$ cat src/rtl/jk_latch_driver.sv
// jk_latch_driver: queues JK latch commands and drives j/k/en with
// setup, enable-pulse and hold timing; checks the latch q against a model.
//
// Ports:
//   clk, rst_n        clock, async active-low reset
//   cmd_valid/ready   command handshake (ready = FIFO not full)
//   cmd_op            {j,k}: 00 hold, 01 reset, 10 set, 11 toggle
//   j, k, en          registered latch drive
//   q_in              latch q feedback
//   q_model           expected latch state
//   model_valid       q_model known (after first set/reset)
//   mismatch          sticky compare failure
//   busy              FSM active or FIFO non-empty
//   level             FIFO occupancy
module jk_latch_driver #(
  parameter int DEPTH      = 4,
  parameter int EN_CYCLES  = 2,
  parameter int GAP_CYCLES = 1
) (
  input  logic                       clk,
  input  logic                       rst_n,
  input  logic                       cmd_valid,
  output logic                       cmd_ready,
  input  logic [1:0]                 cmd_op,
  output logic                       j,
  output logic                       k,
  output logic                       en,
  input  logic                       q_in,
  output logic                       q_model,
  output logic                       model_valid,
  output logic                       mismatch,
  output logic                       busy,
  output logic [$clog2(DEPTH+1)-1:0] level
);

  localparam int AW   = $clog2(DEPTH);
  localparam int LW   = $clog2(DEPTH+1);
  localparam int MAXC = (EN_CYCLES > GAP_CYCLES) ?
                        EN_CYCLES : GAP_CYCLES;
  localparam int CW   = (MAXC > 1) ? $clog2(MAXC) : 1;

  typedef enum logic [1:0] {
    IDLE,
    SETUP,
    PULSE,
    RECOVER
  } state_t;

  state_t          state;
  logic [CW-1:0]   cnt;

  logic [1:0]      mem [DEPTH];
  logic [AW-1:0]   wr_ptr;
  logic [AW-1:0]   rd_ptr;
  logic            full;
  logic            empty;
  logic            push;
  logic            pop;

  assign full      = (level == LW'(DEPTH));
  assign empty     = (level == '0);
  assign cmd_ready = ~full;
  assign push      = cmd_valid & cmd_ready;
  assign pop       = (state == IDLE) & ~empty;
  assign busy      = (state != IDLE) | ~empty;

  always_ff @(posedge clk) begin
    if (push)
      mem[wr_ptr] <= cmd_op;
  end

  always_ff @(posedge clk or negedge rst_n) begin
    if (!rst_n) begin
      wr_ptr <= '0;
      rd_ptr <= '0;
      level  <= '0;
    end else begin
      if (push)
        wr_ptr <= wr_ptr + AW'(1);
      if (pop)
        rd_ptr <= rd_ptr + AW'(1);
      unique case ({push, pop})
        2'b10:   level <= level + LW'(1);
        2'b01:   level <= level - LW'(1);
        default: level <= level;
      endcase
    end
  end

  // Model update happens once on the SETUP->PULSE edge, so a toggle
  // flips q_model exactly once however long en stays high.
  always_ff @(posedge clk or negedge rst_n) begin
    if (!rst_n) begin
      state       <= IDLE;
      cnt         <= '0;
      j           <= 1'b0;
      k           <= 1'b0;
      en          <= 1'b0;
      q_model     <= 1'b0;
      model_valid <= 1'b0;
      mismatch    <= 1'b0;
    end else begin
      unique case (state)
        IDLE: begin
          en <= 1'b0;
          if (pop) begin
            j     <= mem[rd_ptr][1];
            k     <= mem[rd_ptr][0];
            state <= SETUP;
          end else begin
            j <= 1'b0;
            k <= 1'b0;
          end
        end
        SETUP: begin
          en    <= 1'b1;
          cnt   <= CW'(EN_CYCLES - 1);
          state <= PULSE;
          unique case ({j, k})
            2'b01: begin
              q_model     <= 1'b0;
              model_valid <= 1'b1;
            end
            2'b10: begin
              q_model     <= 1'b1;
              model_valid <= 1'b1;
            end
            2'b11:   q_model <= ~q_model;
            default: q_model <= q_model;
          endcase
        end
        PULSE: begin
          if (cnt == '0) begin
            en    <= 1'b0;
            cnt   <= CW'(GAP_CYCLES - 1);
            state <= RECOVER;
          end else begin
            cnt <= cnt - CW'(1);
          end
        end
        RECOVER: begin
          if (cnt == '0) begin
            if (model_valid && (q_in != q_model))
              mismatch <= 1'b1;
            j     <= 1'b0;
            k     <= 1'b0;
            state <= IDLE;
          end else begin
            cnt <= cnt - CW'(1);
          end
        end
        default: state <= IDLE;
      endcase
    end
  end

endmodule

$ cat config.mk
export PLATFORM = ihp-sg13g2
export DESIGN_NAME = jk_latch_driver
export DESIGN_NICKNAME = d
export VERILOG_FILES = /design/src/rtl/jk_latch_driver.sv
export SDC_FILE = /design/constraint.sdc
export NUM_CORES = 1
export LEC_CHECK = 0
export BUFFER_PORTS_ARGS = -buffer_cell sg13g2_buf_2
export CAP_MARGIN = 20
export CORE_ASPECT_RATIO = 1.2
export CORE_UTILIZATION = 35
export CTS_CLUSTER_DIAMETER = 200
export CTS_CLUSTER_SIZE = 4
export DETAILED_ROUTE_END_ITERATION = 8
export MAX_ROUTING_LAYER = Metal4
export PLACE_DENSITY_LB_ADDON = 0.3
export SETUP_SLACK_MARGIN = 0.2
export SLEW_MARGIN = 15
export SYNTH_ARGS = -nofsm -noshare
export SYNTH_HDL_FRONTEND = slang
export SYNTH_SLANG_ARGS = --single-unit
$ cat constraint.sdc
create_clock -name clk -period 1.1 [get_ports clk]
set_input_delay 0.11 -clock clk [delete_from_list [all_inputs] [get_ports clk]]
set_output_delay 0.11 -clock clk [all_outputs]
set_load 0.02 [all_outputs]
# Word level (Yosys, flattened, before mapping)
# Memory sizes are Yosys's and may differ from the RTL's.
# Cells that the tools add are included.
dict set report word_totals {
  ram_bits 8
  reg_bits 16
  out_inout_bits 11
  input_bits 6
  n_memories 1
}
# memory depth width rd rd_clocked_by_memory_dff write_ports line_no
set memory_table {}
lappend memory_table {mem 4 2 1 0 1 52} ;# logic [1:0] mem [DEPTH];
dict set report classes {
  n_addsub 5
  bitwise 7
  reduce_logical 17
  eq_ne 13
  mux 16
}
# operator count
set ops {}
lappend ops {{2-bit equality test (second input constant)} 5}
lappend ops {{2-bit case mux with 4 select lines} 1}
lappend ops {{2-bit AND reduction} 4}
lappend ops {{2-bit nonzero test} 4}
lappend ops {{2-bit by 1-bit equality test with 1-bit output (second input constant)} 3}
lappend ops {{1-bit two-way mux} 6}
lappend ops {{2-bit two-way mux} 3}
lappend ops {{2-bit inequality test (second input constant)} 3}
lappend ops {{1-bit case mux with 2 select lines} 3}
lappend ops {{1-bit case mux with 3 select lines} 2}
lappend ops {{3-bit case mux with 2 select lines} 1}
lappend ops {{3-bit AND reduction} 2}
lappend ops {{3-bit nonzero test} 2}
lappend ops {{2-bit by 1-bit adder with 2-bit output (second input constant)} 2}
lappend ops {{1-bit NOT} 4}
lappend ops {{2-bit OR reduction} 2}
lappend ops {{3-bit by 1-bit adder with 3-bit output (second input constant)} 1}
lappend ops {{3-bit equality test (second input constant)} 1}
lappend ops {{3-bit logical NOT} 1}
lappend ops {{3-bit by 1-bit subtractor with 3-bit output (second input constant)} 1}
lappend ops {{1-bit AND} 2}
lappend ops {{2-bit logical NOT} 1}
lappend ops {{1-bit logical AND} 1}
lappend ops {{1-bit inequality test} 1}
lappend ops {{2 further kinds} 2}

# Depth between registers and ports, before layout
# Gate-level depths: netlist (run 1).
dict set report logic_depth {
  ltp_word 5
  mapped_depth 5
  depth_no_buf 4
}

# Worst setup path before layout (run 1)
# Ideal clock, no wire load.
dict set report synth_timing {
  kind {reg2reg}
  startpoint {reg level[0]}
  endpoint {mem mem[3][0]}
  synth_period_minus_slack_ps 984
  n_path_buf 1
  arrival_ps 863
  stages_incl_launch_ff 6
  setup_slack_ps 116
  path_cell_list {dfrbpq_1 buf_16 nor2_2 a21oi_2 and3_1 mux2_1}
}
dict set report synth_between {
  elab_chain_len 5
}
# element line_no
set synth_lines {}
lappend synth_lines {{start: declaration} 33} ;# output logic [$clog2(DEPTH+1)-1:0] level
lappend synth_lines {{start signal: assignment} 83} ;# 2'b10: level <= level + LW'(1);
lappend synth_lines {{start signal: assignment} 84} ;# 2'b01: level <= level - LW'(1);
lappend synth_lines {{start signal: assignment} 85} ;# default: level <= level;
lappend synth_lines {{3-bit equality test} 60} ;# assign full = (level == LW'(DEPTH));
lappend synth_lines {{1-bit NOT} 62} ;# assign cmd_ready = ~full;
lappend synth_lines {{1-bit AND} 63} ;# assign push = cmd_valid & cmd_ready;
lappend synth_lines {{1-bit two-way mux} 68} ;# if (push)
lappend synth_lines {{1-bit two-way mux (implied by the code)} 69} ;# mem[wr_ptr] <= cmd_op;
lappend synth_lines {{end: declaration} 52}
# Every way passes these cells.

# Worst setup path in the final report (run 1)
dict set report layout_timing {
  startpoint {reg level[0]}
  endpoint {mem mem[3][1]}
}
# The elaborated chain is that of the path after synthesis.

==> metrics, run 1 <==
DIE WIDTH=104.6 microns; Max Slew Vio Count=0; syn avg cell area=22.13 sq um; antenna violations before repair=0; Finish-stage setup viols=0; Global Route Metal4 Usage=0%; Metal2 global-route usage=9.891%; pre-CTS setup slack=0.1471 ns; aggregate global routing overflow=0; sequential cell area fraction in the yosys report=just under 60%; tap cells=0; final total power=roughly 3.4 mW; Netlist cell types=28; Final WS setup=0.2412 ns; Root Buffer=buf_4; Metal3 Use GR=roughly 5.6%; worst skew pair latency=between 0.15 and 0.2 ns; Yosys top cell area share=~58%; synth top area cells=dfrbpq_1 (58%), mux2_1 (7.1%), mux4_1 (3.7%); crit path max fanout=8; Non-Filler Instances=139; die area=12400 sq um; Vias=775; # fillers=335; height of the die=118.5 microns; Hold WC Path Type=in2async; Power per Cell Area=1411 nW/um^2; row cnt=21; largest net degree at the start of global routing=9; clock skew=0.001712 ns; Max Cap Viol=0; status=complete, no violations; Final Hold Fails=0; Post-CTS Hold Buffers=0; drt total wl=3156 microns; Crit-path slowest cell=dfrbpq_2; Mapped Cells=92; crit path DAT=0.94 ns; Crit. End Element=register; vias in the first global route=788; layout cell share with drive strength beyond 1=approximately a quarter; slowest stage delay, CP=0.24 ns; Ports=17; RePlAce Congestion=0.5482; placed cell count=117; Initial Util=37.10%; antenna-violating nets left=0; most frequent cells in the layout=buf_1 (20), dfrbpq_1 (20), buf_2 (17), mux2_1 (8), tiehi (8); period utilization=78.07%; Final #Nets=144; deepest clock path buffer count=2; GR Util All Layers=roughly 5.2%; Lkg Pwr=203.0 nW; maximum VDD drop=11030 uV; first-pass GRT wire length=4903 microns; post-route DRC violation count=0; CP Class=reg2reg; pins over their fanout limit=0; grt peak-use layer=Metal2; Tightest Pin Transition=0.1699 ns; fmax=1164 MHz; Inserted Diodes=0; total CTS buffers=5; Setup TNS=0 ns; startpoint types=register; Final Critical Period=approximately 0.86 ns; sequence of cells on the critical path=nor2_2 > a21oi_2 > and3_2 > mux2_1; clock slew at reported path FFs=about 0.04 ns; area grow syn2layout=19.07%; Core Area=5487 sq um; Synth Warn #=1; drt wl/cell=22.71 microns; #FFs+latches synth=24; CTS tree=done; Yosys top cell by area=dfrbpq_1; RSZ-0062 raised after global routing=true; DPL Wire Length=2269 microns; drt initial violations=28; Post-Route Utilization=44.18%; CTS H-Tree Depth=2; Max-slew headroom=93.22%; Port Buffers=16; Via density=5.576; Netlist Area Pre-Place=slightly above 2000 sq um; Pre-Repair DR Iteration Count=4; clk sink count=24; Critical Path RT=1.18 ns
-- per-layer routing --
metal / vias up / routed length [microns]
Metal1: 427 / -
Metal5: - / 0
Metal2: 344 / 1779
Metal4: 0 / 25
Metal3: 4 / 1350
-- metrics by stage --
| stage | cell area [sq um] | hold WS [ns] |
|---|---|---|
| finish | 2424 | 0.1286 |
| CTS | 2344 | 0.1223 |
| detailed placement | 2203 | 0.2824 |
| global route | 2424 | 0.1172 |
| global placement | 2203 | 0.2755 |
| floorplan | 2088 | 0.2070 |
-- layout make-up --
class	count	area [sq um]	area share (%)
Multi-Input combinational cell	61	789.3	32.56
Inverter	4	21.77	0.8982
Timing Repair Buffer	34	277.6	11.45
Clock buffer	8	94.35	3.892
Tie cell	8	58.06	2.395
Sequential cell	24	1183	48.80
-- final timing paths --
check / from / endpoint / slack [ns] / cells after the start
setup / recovery: level[0] / mem[3][1] / 0.24 / 4
hold / removal: rst_n / level[0] / 0.13 / 1
setup reg to reg: level[0] / mem[3][1] / 0.24 / 4
hold reg to reg: en / en / 0.29 / 2
max in group asynchronous: rst_n / cnt / 0.73 / 2
min in group clk: cmd_op[1] / mem[1][1] / 0.13 / 2
-- registers in the layout (all words and copies together), names as in the netlist --
signal / cells
cnt: 1
en: 1
j: 1
k: 1
level: 3
mem: 8
mismatch: 1
model_valid: 1
q_model: 1
rd_ptr: 2
state: 2
wr_ptr: 2
-- Yosys cell counts --
master / count
inv_1: 4
nor2_2: 2
nand2b_1: 3
mux2_2: 1
dfrbpq_1: 24
nor4_1: 1
buf_4: 1
a21oi_2: 1
nand2_1: 5
mux4_1: 2
xor2_1: 5
a22oi_1: 3
a21o_1: 3
nor2_1: 4
nand3b_1: 2
xnor2_1: 3
and3_1: 1
nor2b_1: 4
o21ai_1: 1
nand3_1: 1
mux2_1: 8
nor3_1: 2
tiehi: 1
nor2b_2: 1
buf_16: 1
nand4_1: 1
a21oi_1: 6
and4_1: 1
-- cells by family (layout without fill, tap and decap cells) --
| kind of cell | Yosys count | count (layout) | share of synthesized area, % |
|---|---|---|---|
| buffers and inverters | 6 | 46 | 4.011 |
| AND/OR/NAND/NOR | 28 | 28 | 13.01 |
| other | 1 | 8 | 0.3565 |
| flip-flops | 24 | 24 | 57.76 |
| AO/OA/AOI/OAI | 14 | 14 | 7.303 |
| XOR/XNOR | 8 | 8 | 5.704 |
| multiplexers | 11 | 11 | 11.85 |
-- report_power, final --
part | internal, mW | total (mW) | switching, mW
Clock | 0.198 | 0.386 | 0.188
Sequential | 1.76 | 2.01 | 0.246
Combinational | 0.578 | 1.02 | 0.446
Total | 2.54 | 3.42 | 0.881
-- critical path, delay by kind of cell (launching register included) --
family	cells	cell delay, ns
compound gates	1	0.11
flops	1	0.24
mux	1	0.16
simple gates	2	0.23
-- repair_timing --
item / 4_1_cts / 5_1_grt
pin swaps: 1 / 4
setup buffers: 5 / 9
resized for setup: 3 / 3
endpoints found under the setup margin: 8 / 14
No activity file was read; power rests on OpenSTA's default activity.
==> run 2: changes to the inputs <==
--- a/config.mk
+++ b/config.mk
@@ -5,6 +5,7 @@
 export SDC_FILE = /design/constraint.sdc
 export NUM_CORES = 1
 export LEC_CHECK = 0
+export ABC_AREA = 1
 export BUFFER_PORTS_ARGS = -buffer_cell sg13g2_buf_2
 export CAP_MARGIN = 20
 export CORE_ASPECT_RATIO = 1.2
==> constraint.sdc (replaced) <==
create_clock -name clk -period 0.8 [get_ports clk]
set_input_delay 0.08 -clock clk [delete_from_list [all_inputs] [get_ports clk]]
set_output_delay 0.08 -clock clk [all_outputs]
set_load 0.02 [all_outputs]
==> run 2 against run 1 <==
Against the previous run: the run now ends with setup timing unresolved; core utilization grew 8.6 points; highest routed layer unchanged; clock-buffer cell count did not move; sequential share of layout area down 7.8 points; final cell count is 38% higher.
==> metrics, run 2 <==
status=complete, but fails checks; failing checks=setup timing; drt wl/cell=19.61 microns (-14%); Lkg Pwr=182.9 nW (-9.9%); Tightest Pin Transition=0.1338 ns (-0.03609 ns); aggregate global routing overflow=0 (unchanged); Clk pwr share=9.9% (-1.4 points); clock skew=0.005898 ns (+0.004185 ns); Largest Register=mem; Pre-Repair DR Iteration Count=4 (unchanged); worst skew pair latency=0.20 ns (about the same); P_int=3.880 mW (+53%); fmax=1123 MHz (-3.6%); clk sink count=24 (unchanged); most common cell in the netlist=dfrbpq_1; top sig layer=Metal4; layout cell share with drive strength beyond 1=40.10% (+16 points); synth top area cells=dfrbpq_1 (57%), o21ai_1 (7.9%), nand2_1 (5.6%); antenna violations before repair=0 (unchanged); Finish-stage setup viols=19 (+19); row cnt=21 (unchanged); period utilization=111.3% (+33 points); Seq pwr share=49.4% (-9.4 points); Final WS setup=-0.09056 ns (-0.3318 ns); GR Util All Layers=6.429% (+1.2 points); antenna-violating nets left=0 (unchanged); Port Buffers=16 (unchanged); post-route DRC violation count=0 (unchanged); Max Slew Vio Count=0 (unchanged); Setup TNS=-1.121 ns (-1.121 ns); Yosys top cell area share=57.14% (-0.61 points); Crit. End Element=register; Synth Flop Type=dfrbpq_1; Hold WC Path Type=in2async; tap cells=0 (unchanged); WL Metal2=2230 microns (+25%); area of the multi-input gates=816.5 sq um (+3.4%); Synth Warn #=1 (unchanged); drt initial violations=56 (+100%); CTS H-Tree Depth=2 (unchanged); net switching power figure=1.630 mW (+85%); first-pass GRT wire length=6112 microns (+25%); # fillers=319 (-4.8%); sequential cell area fraction in the yosys report=57.14% (-0.61 points); Final Critical Period=0.8906 ns (+0.03179 ns); Initial Util=37.24% (+0.14 points); max reg flops=8 (unchanged); Max Cap Viol=0 (unchanged); most frequent cells in the layout=buf_1 (23), o21ai_1 (18), buf_2 (18), inv_1 (17), nand2_2 (16); DPL Wire Length=2688 microns (+18%); startpoint types=register; die area=12490 sq um (+0.73%); Post-synth top cells=dfrbpq_1 (24), inv_1 (21), o21ai_1 (18); Critical Path RT=0.88 ns (-0.30 ns); Netlist Area Pre-Place=2058 sq um (+1.1%); Power per Cell Area=1891 nW/um^2 (+34%); crit path DAT=0.97 ns (+0.03 ns); pre-CTS setup slack=-0.06311 ns (-0.2102 ns); area grow syn2layout=41.62%; syn avg cell area=16.20 sq um (-27%); Final #Nets=197 (+37%); total CTS buffers=5 (unchanged); hold slack final=0.1135 ns (-0.01503 ns); pins over their fanout limit=0 (unchanged); RePlAce Congestion=0.5720 (+4.3%); Final Hold Fails=0 (unchanged); CP Class=reg2reg; Root Buffer=buf_4; Core Area=5525 sq um (+0.69%); crit path max fanout=5 (-3); largest net degree at the start of global routing=9 (unchanged); Post-CTS Hold Buffers=0 (unchanged); Register Area=1194 sq um (+0.92%); Vias=1010 (+30%); sw frac=29.58% (+3.8 points); Max-slew headroom=94.66% (+1.4 points); DIE WIDTH=105.0 microns (+0.35%); final total power=5.510 mW (+61%); Mapped Cells=127 (+38%); deepest clock path buffer count=2 (unchanged); biggest regs=mem (8), level (3); Comb pwr share=40.7% (+11 points); detailed-routed wire length on Metal4=109 microns (+340%); Yosys top cell by area=dfrbpq_1; height of the die=119.0 microns (+0.38%); Inserted Diodes=0 (unchanged); drt total wl=3765 microns (+19%); Netlist cell types=19 (-32%); Post-Route Utilization=52.74% (+8.6 points); maximum VDD drop=15470 uV (+40%); Metal3 WL=1425 microns (+5.6%); most common cell after layout, fill and taps aside=buf_1; CTS tree=done; clock slew at reported path FFs=0.05 ns (about the same); Via density=5.260 (-5.7%); vias in the first global route=1023 (+30%); Ports=17 (unchanged); RSZ-0062 raised after global routing=true; #FFs+latches synth=24 (unchanged)
-- run 2: cell types whose count changed after synthesis, moves of 5 or more --
cell	before	now
nand2_2	0	7
o21ai_1	1	18
nand3_1	1	8
inv_1	4	21
mux2_1	8	0
nand2_1	5	16
a21oi_1	6	11
-- run 2: per-layer routing --
layer	track usage, %	vias to the layer above
Metal1	-	551
Metal2	12.89	435
Metal3	6.406	24
Metal4	0	0
Metal5	-	-
-- run 2: power by group through the flow --
stage | clock network, mW | registers, mW | logic, mW
CTS | 0.568 | 2.70 | 1.91
floorplan | 0 | 2.74 | 0.899
global placement | 0 | 2.67 | 1.42
finish | 0.548 | 2.72 | 2.24
global route | 0.616 | 2.77 | 2.46
detailed placement | 0 | 2.69 | 1.48
-- run 2: cells by family (layout without fill, tap and decap cells) --
family                    Yosys count  in the layout  share of synthesized area (%)
other                               1              8                         0.3527
DFF                                24             24                          57.14
buffers and inverters              22             80                          5.908
AOI/OAI and AO/OA                  31             31                          14.02
xor gates and xnor gates            6              6                          4.233
and+or+nand+nor                    43             43                          18.34
-- run 2: final timing paths --
path	from	end	slack [ns]	cells after the start
hold reg to reg	mismatch	mismatch	0.29	1
max in group asynchronous	rst_n	en	0.51	2
min in group clk	q_in	mismatch	0.12	4
setup reg to reg	level[1]	level[2]	-0.09	8
setup / recovery	level[1]	level[2]	-0.09	8
hold / removal	rst_n	level[0]	0.11	1
-- run 2: layout make-up --
type	instances	share of cell area, %
clock buffers	8	3.238
inverters	21	4.545
multi-input cells	80	28.02
flip-flops and latches	24	40.97
tie cells	8	1.993
repair buffers	51	21.23
-- run 2: through the flow --
stage | std cells | cell area [sq um]
6_report | 192 | 2914
4_1_cts | 186 | 2734
2_1_floorplan | 134 | 2130
3_3_place_gp | 161 | 2364
3_5_place_dp | 161 | 2364
5_1_grt | 192 | 2914
-- run 2: what timing repair did --
item / 4_1_cts / 5_1_grt
endpoints found under the setup margin: 29 / 33
setup buffers: 17 / 6
resized for setup: 25 / 19
pin swaps: 4 / 3
hold endpoints to repair: 0 / 0
-- run 2: critical path: stages, from the launching register on --
cell	delay, ns
dfrbpq_2	0.20
nor2_2	0.09
buf_1	0.09
nand2_2	0.05
nand2_2	0.04
nand2_2	0.08
inv_1	0.06
a21oi_1	0.08
a21oi_2	0.07
==> run 3: changes to the inputs <==
--- a/config.mk
+++ b/config.mk
@@ -6,13 +6,13 @@
 export NUM_CORES = 1
 export LEC_CHECK = 0
 export ABC_AREA = 1
-export BUFFER_PORTS_ARGS = -buffer_cell sg13g2_buf_2
 export CAP_MARGIN = 20
 export CORE_ASPECT_RATIO = 1.2
 export CORE_UTILIZATION = 35
 export CTS_CLUSTER_DIAMETER = 200
 export CTS_CLUSTER_SIZE = 4
 export DETAILED_ROUTE_END_ITERATION = 8
+export DONT_BUFFER_PORTS = 1
 export MAX_ROUTING_LAYER = Metal4
 export PLACE_DENSITY_LB_ADDON = 0.3
 export SETUP_SLACK_MARGIN = 0.2
==> run 3 against run 2 <==
Against the previous run: the flow finishes with violations (fanout limit, setup timing); critical endpoint unchanged; combinational power shrank 8%; critical path depth is the same; total power shrank 3.0%; critical path type unchanged.
==> metrics, run 3 (synthesis gave the netlist of run 2 again) <==
status=complete, but fails checks; failing checks=fanout limit, setup timing; aggregate global routing overflow=0 (unchanged); area grow syn2layout=33.33%; Core Area=5525 sq um (unchanged); slowest stage delay, CP=0.20 ns (about the same); # fillers=310 (-2.8%); CP Class=reg2reg; Final #Nets=182 (-7.6%); drt total wl=3797 microns (+0.85%); placed cell areas=2299 sq um (-2.8%); max reg flops=8 (unchanged); Final WS setup=-0.1586 ns (-0.06803 ns); RSZ-0062 raised after global routing=true; Lkg Pwr=193.2 nW (+5.6%); Via density=5.554 (+5.6%); RePlAce Congestion=0.5663 (-1.0%); placed cell count=154 (-4.3%); Hold WC Path Type=in2reg; drt wl/cell=21.45 microns (+9.4%); largest net degree at the start of global routing=17 (+8); clock skew=0.007370 ns (+0.001472 ns); Crit. End Element=register; Final Hold Fails=0 (unchanged); fmax=1043 MHz (-7.1%); Power per Cell Area=1948 nW/um^2 (+3.0%); CTS H-Tree Depth=2 (unchanged); tap cells=0 (unchanged); antenna-violating nets left=0 (unchanged); period utilization=119.8% (+8.5 points); crit path DAT=1.03 ns (+0.06 ns); Critical Path RT=0.87 ns (about the same); drt initial violations=93 (+66%); Crit-path slowest cell=dfrbpq_2; Root Buffer=buf_4; sequence of cells on the critical path=nor2_2 > buf_2 > nand2_2 > nand2_2 > nand2_2 > inv_1 > a21oi_1 > a21oi_2; post-route DRC violation count=0 (unchanged); clk sink count=24 (unchanged); startpoint types=register; crit-path leading delay family=simple AND/OR/NAND/NOR gates; post-route cell area=2743 sq um (-5.9%); vias in the first global route=941 (-8.0%); crit path max fanout=4 (-1); biggest regs=mem (8), level (3); DIE WIDTH=105.0 microns (unchanged); Max Slew Vio Count=0 (unchanged); Vias=983 (-2.7%); Final Critical Period=0.9586 ns (+0.06803 ns); clock slew at reported path FFs=0.05 ns (about the same); antenna violations before repair=0 (unchanged); pre-CTS setup slack=-0.06445 ns (-0.001339 ns); Post-Route Utilization=49.66% (-3.1 points); maximum VDD drop=12610 uV (-18%); Non-Filler Instances=177 (-7.8%); cell mode on critical path=nand2_2; Max-slew headroom=81.74% (-13 points); pins over their fanout limit=1 (+1); die area=12490 sq um (unchanged); row cnt=21 (unchanged); most common cell after layout, fill and taps aside=buf_1; layout cell share with drive strength beyond 1=32.77% (-7.3 points); worst path bufs/invs=2 (unchanged); Port Buffers=0 (-16); CTS tree=done; Finish-stage setup viols=23 (+4); DPL Wire Length=2495 microns (-7.2%); Initial Util=37.24% (unchanged); worst skew pair latency=0.20 ns (about the same); Inserted Diodes=0 (unchanged); height of the die=119.0 microns (unchanged); GR Util All Layers=6.125% (-0.30 points); deepest clock path buffer count=2 (unchanged); Max Cap Viol=0 (unchanged); total CTS buffers=5 (unchanged); Ports=17 (unchanged); most frequent cells in the layout=buf_1 (20), inv_1 (18), o21ai_1 (18), dfrbpq_1 (16), nand2_2 (12); Tightest Pin Transition=0.4579 ns (+0.3241 ns); first-pass GRT wire length=5896 microns (-3.5%); Pre-Repair DR Iteration Count=4 (unchanged); Largest Register=mem
==> run 3: cell count changes in the layout (fill, tap and decap cells not counted), sizes merged <==
cell         before  now
buf              59   43
dlygate4sd3       0    1
==> run 3: worst register-to-register path, delay by kind of cell (launching register included) <==
family / cells / stage delay, ns
AND/OR/NAND/NOR: 4 / 0.26
flip-flops: 1 / 0.20
buffers and inverters: 2 / 0.19
AO/OA/AOI/OAI: 2 / 0.19
==> run 3: power breakdown <==
group | switching, mW | internal [mW] | total [mW]
sequential | 0.310 | 2.42 | 2.73
clock | 0.267 | 0.273 | 0.540
combinational | 1.04 | 1.04 | 2.07
total | 1.61 | 3.73 | 5.34
==> run 3: layout make-up <==
type / instances / area [sq um] / area share (%)
multi-input combinational: 80 / 807.4 / 29.43
clock buffer: 8 / 94.35 / 3.439
sequential: 24 / 1190 / 43.39
tie: 8 / 58.06 / 2.116
inverter: 21 / 119.8 / 4.365
timing repair buffer: 36 / 473.6 / 17.26
==> run 3: path summary, 6_finish.rpt <==
check	startpoint	to	cells past startpoint	slack, ns
setup / recovery	level[0]	level[2]	8	-0.16
setup reg to reg	level[0]	level[2]	8	-0.16
hold / removal	cmd_op[0]	mem[0][0]	2	0.06
min in group asynchronous	rst_n	level[2]	1	0.77
max in group asynchronous	rst_n	mismatch	1	0
hold reg to reg	wr_ptr[0]	wr_ptr[0]	1	0.29
==> run 3: per-layer routing <==
layer   global-route usage (%)  up-vias  wire, microns
Metal1                       -      515              -
Metal2                   12.54      442           2164
Metal3                   5.907       26           1479
Metal4                       0        0            153
Metal5                       -        -              0
==> run 3: timing repair <==
action | CTS | global route
endpoints found under the hold margin | 16 | 16
endpoints found under the setup margin | 29 | 30
pin swaps | 10 | 4
resized for setup | 23 | 14
setup buffers | 10 | 4
==> run 3: stage by stage <==
| step | power [mW] | TNS, ns | hold slack (ns) |
|---|---|---|---|
| 2_1_floorplan | 3.638 | -0.3385 | 0.1770 |
| 3_3_place_gp | 4.063 | -0.07583 | 0.1847 |
| 3_5_place_dp | 4.121 | -0.2963 | 0.1849 |
| 4_1_cts | 4.979 | -0.9218 | -0.02239 |
| 5_1_grt | 5.647 | -3.114 | 0.06808 |
| 6_report | 5.344 | -1.199 | 0.05798 |
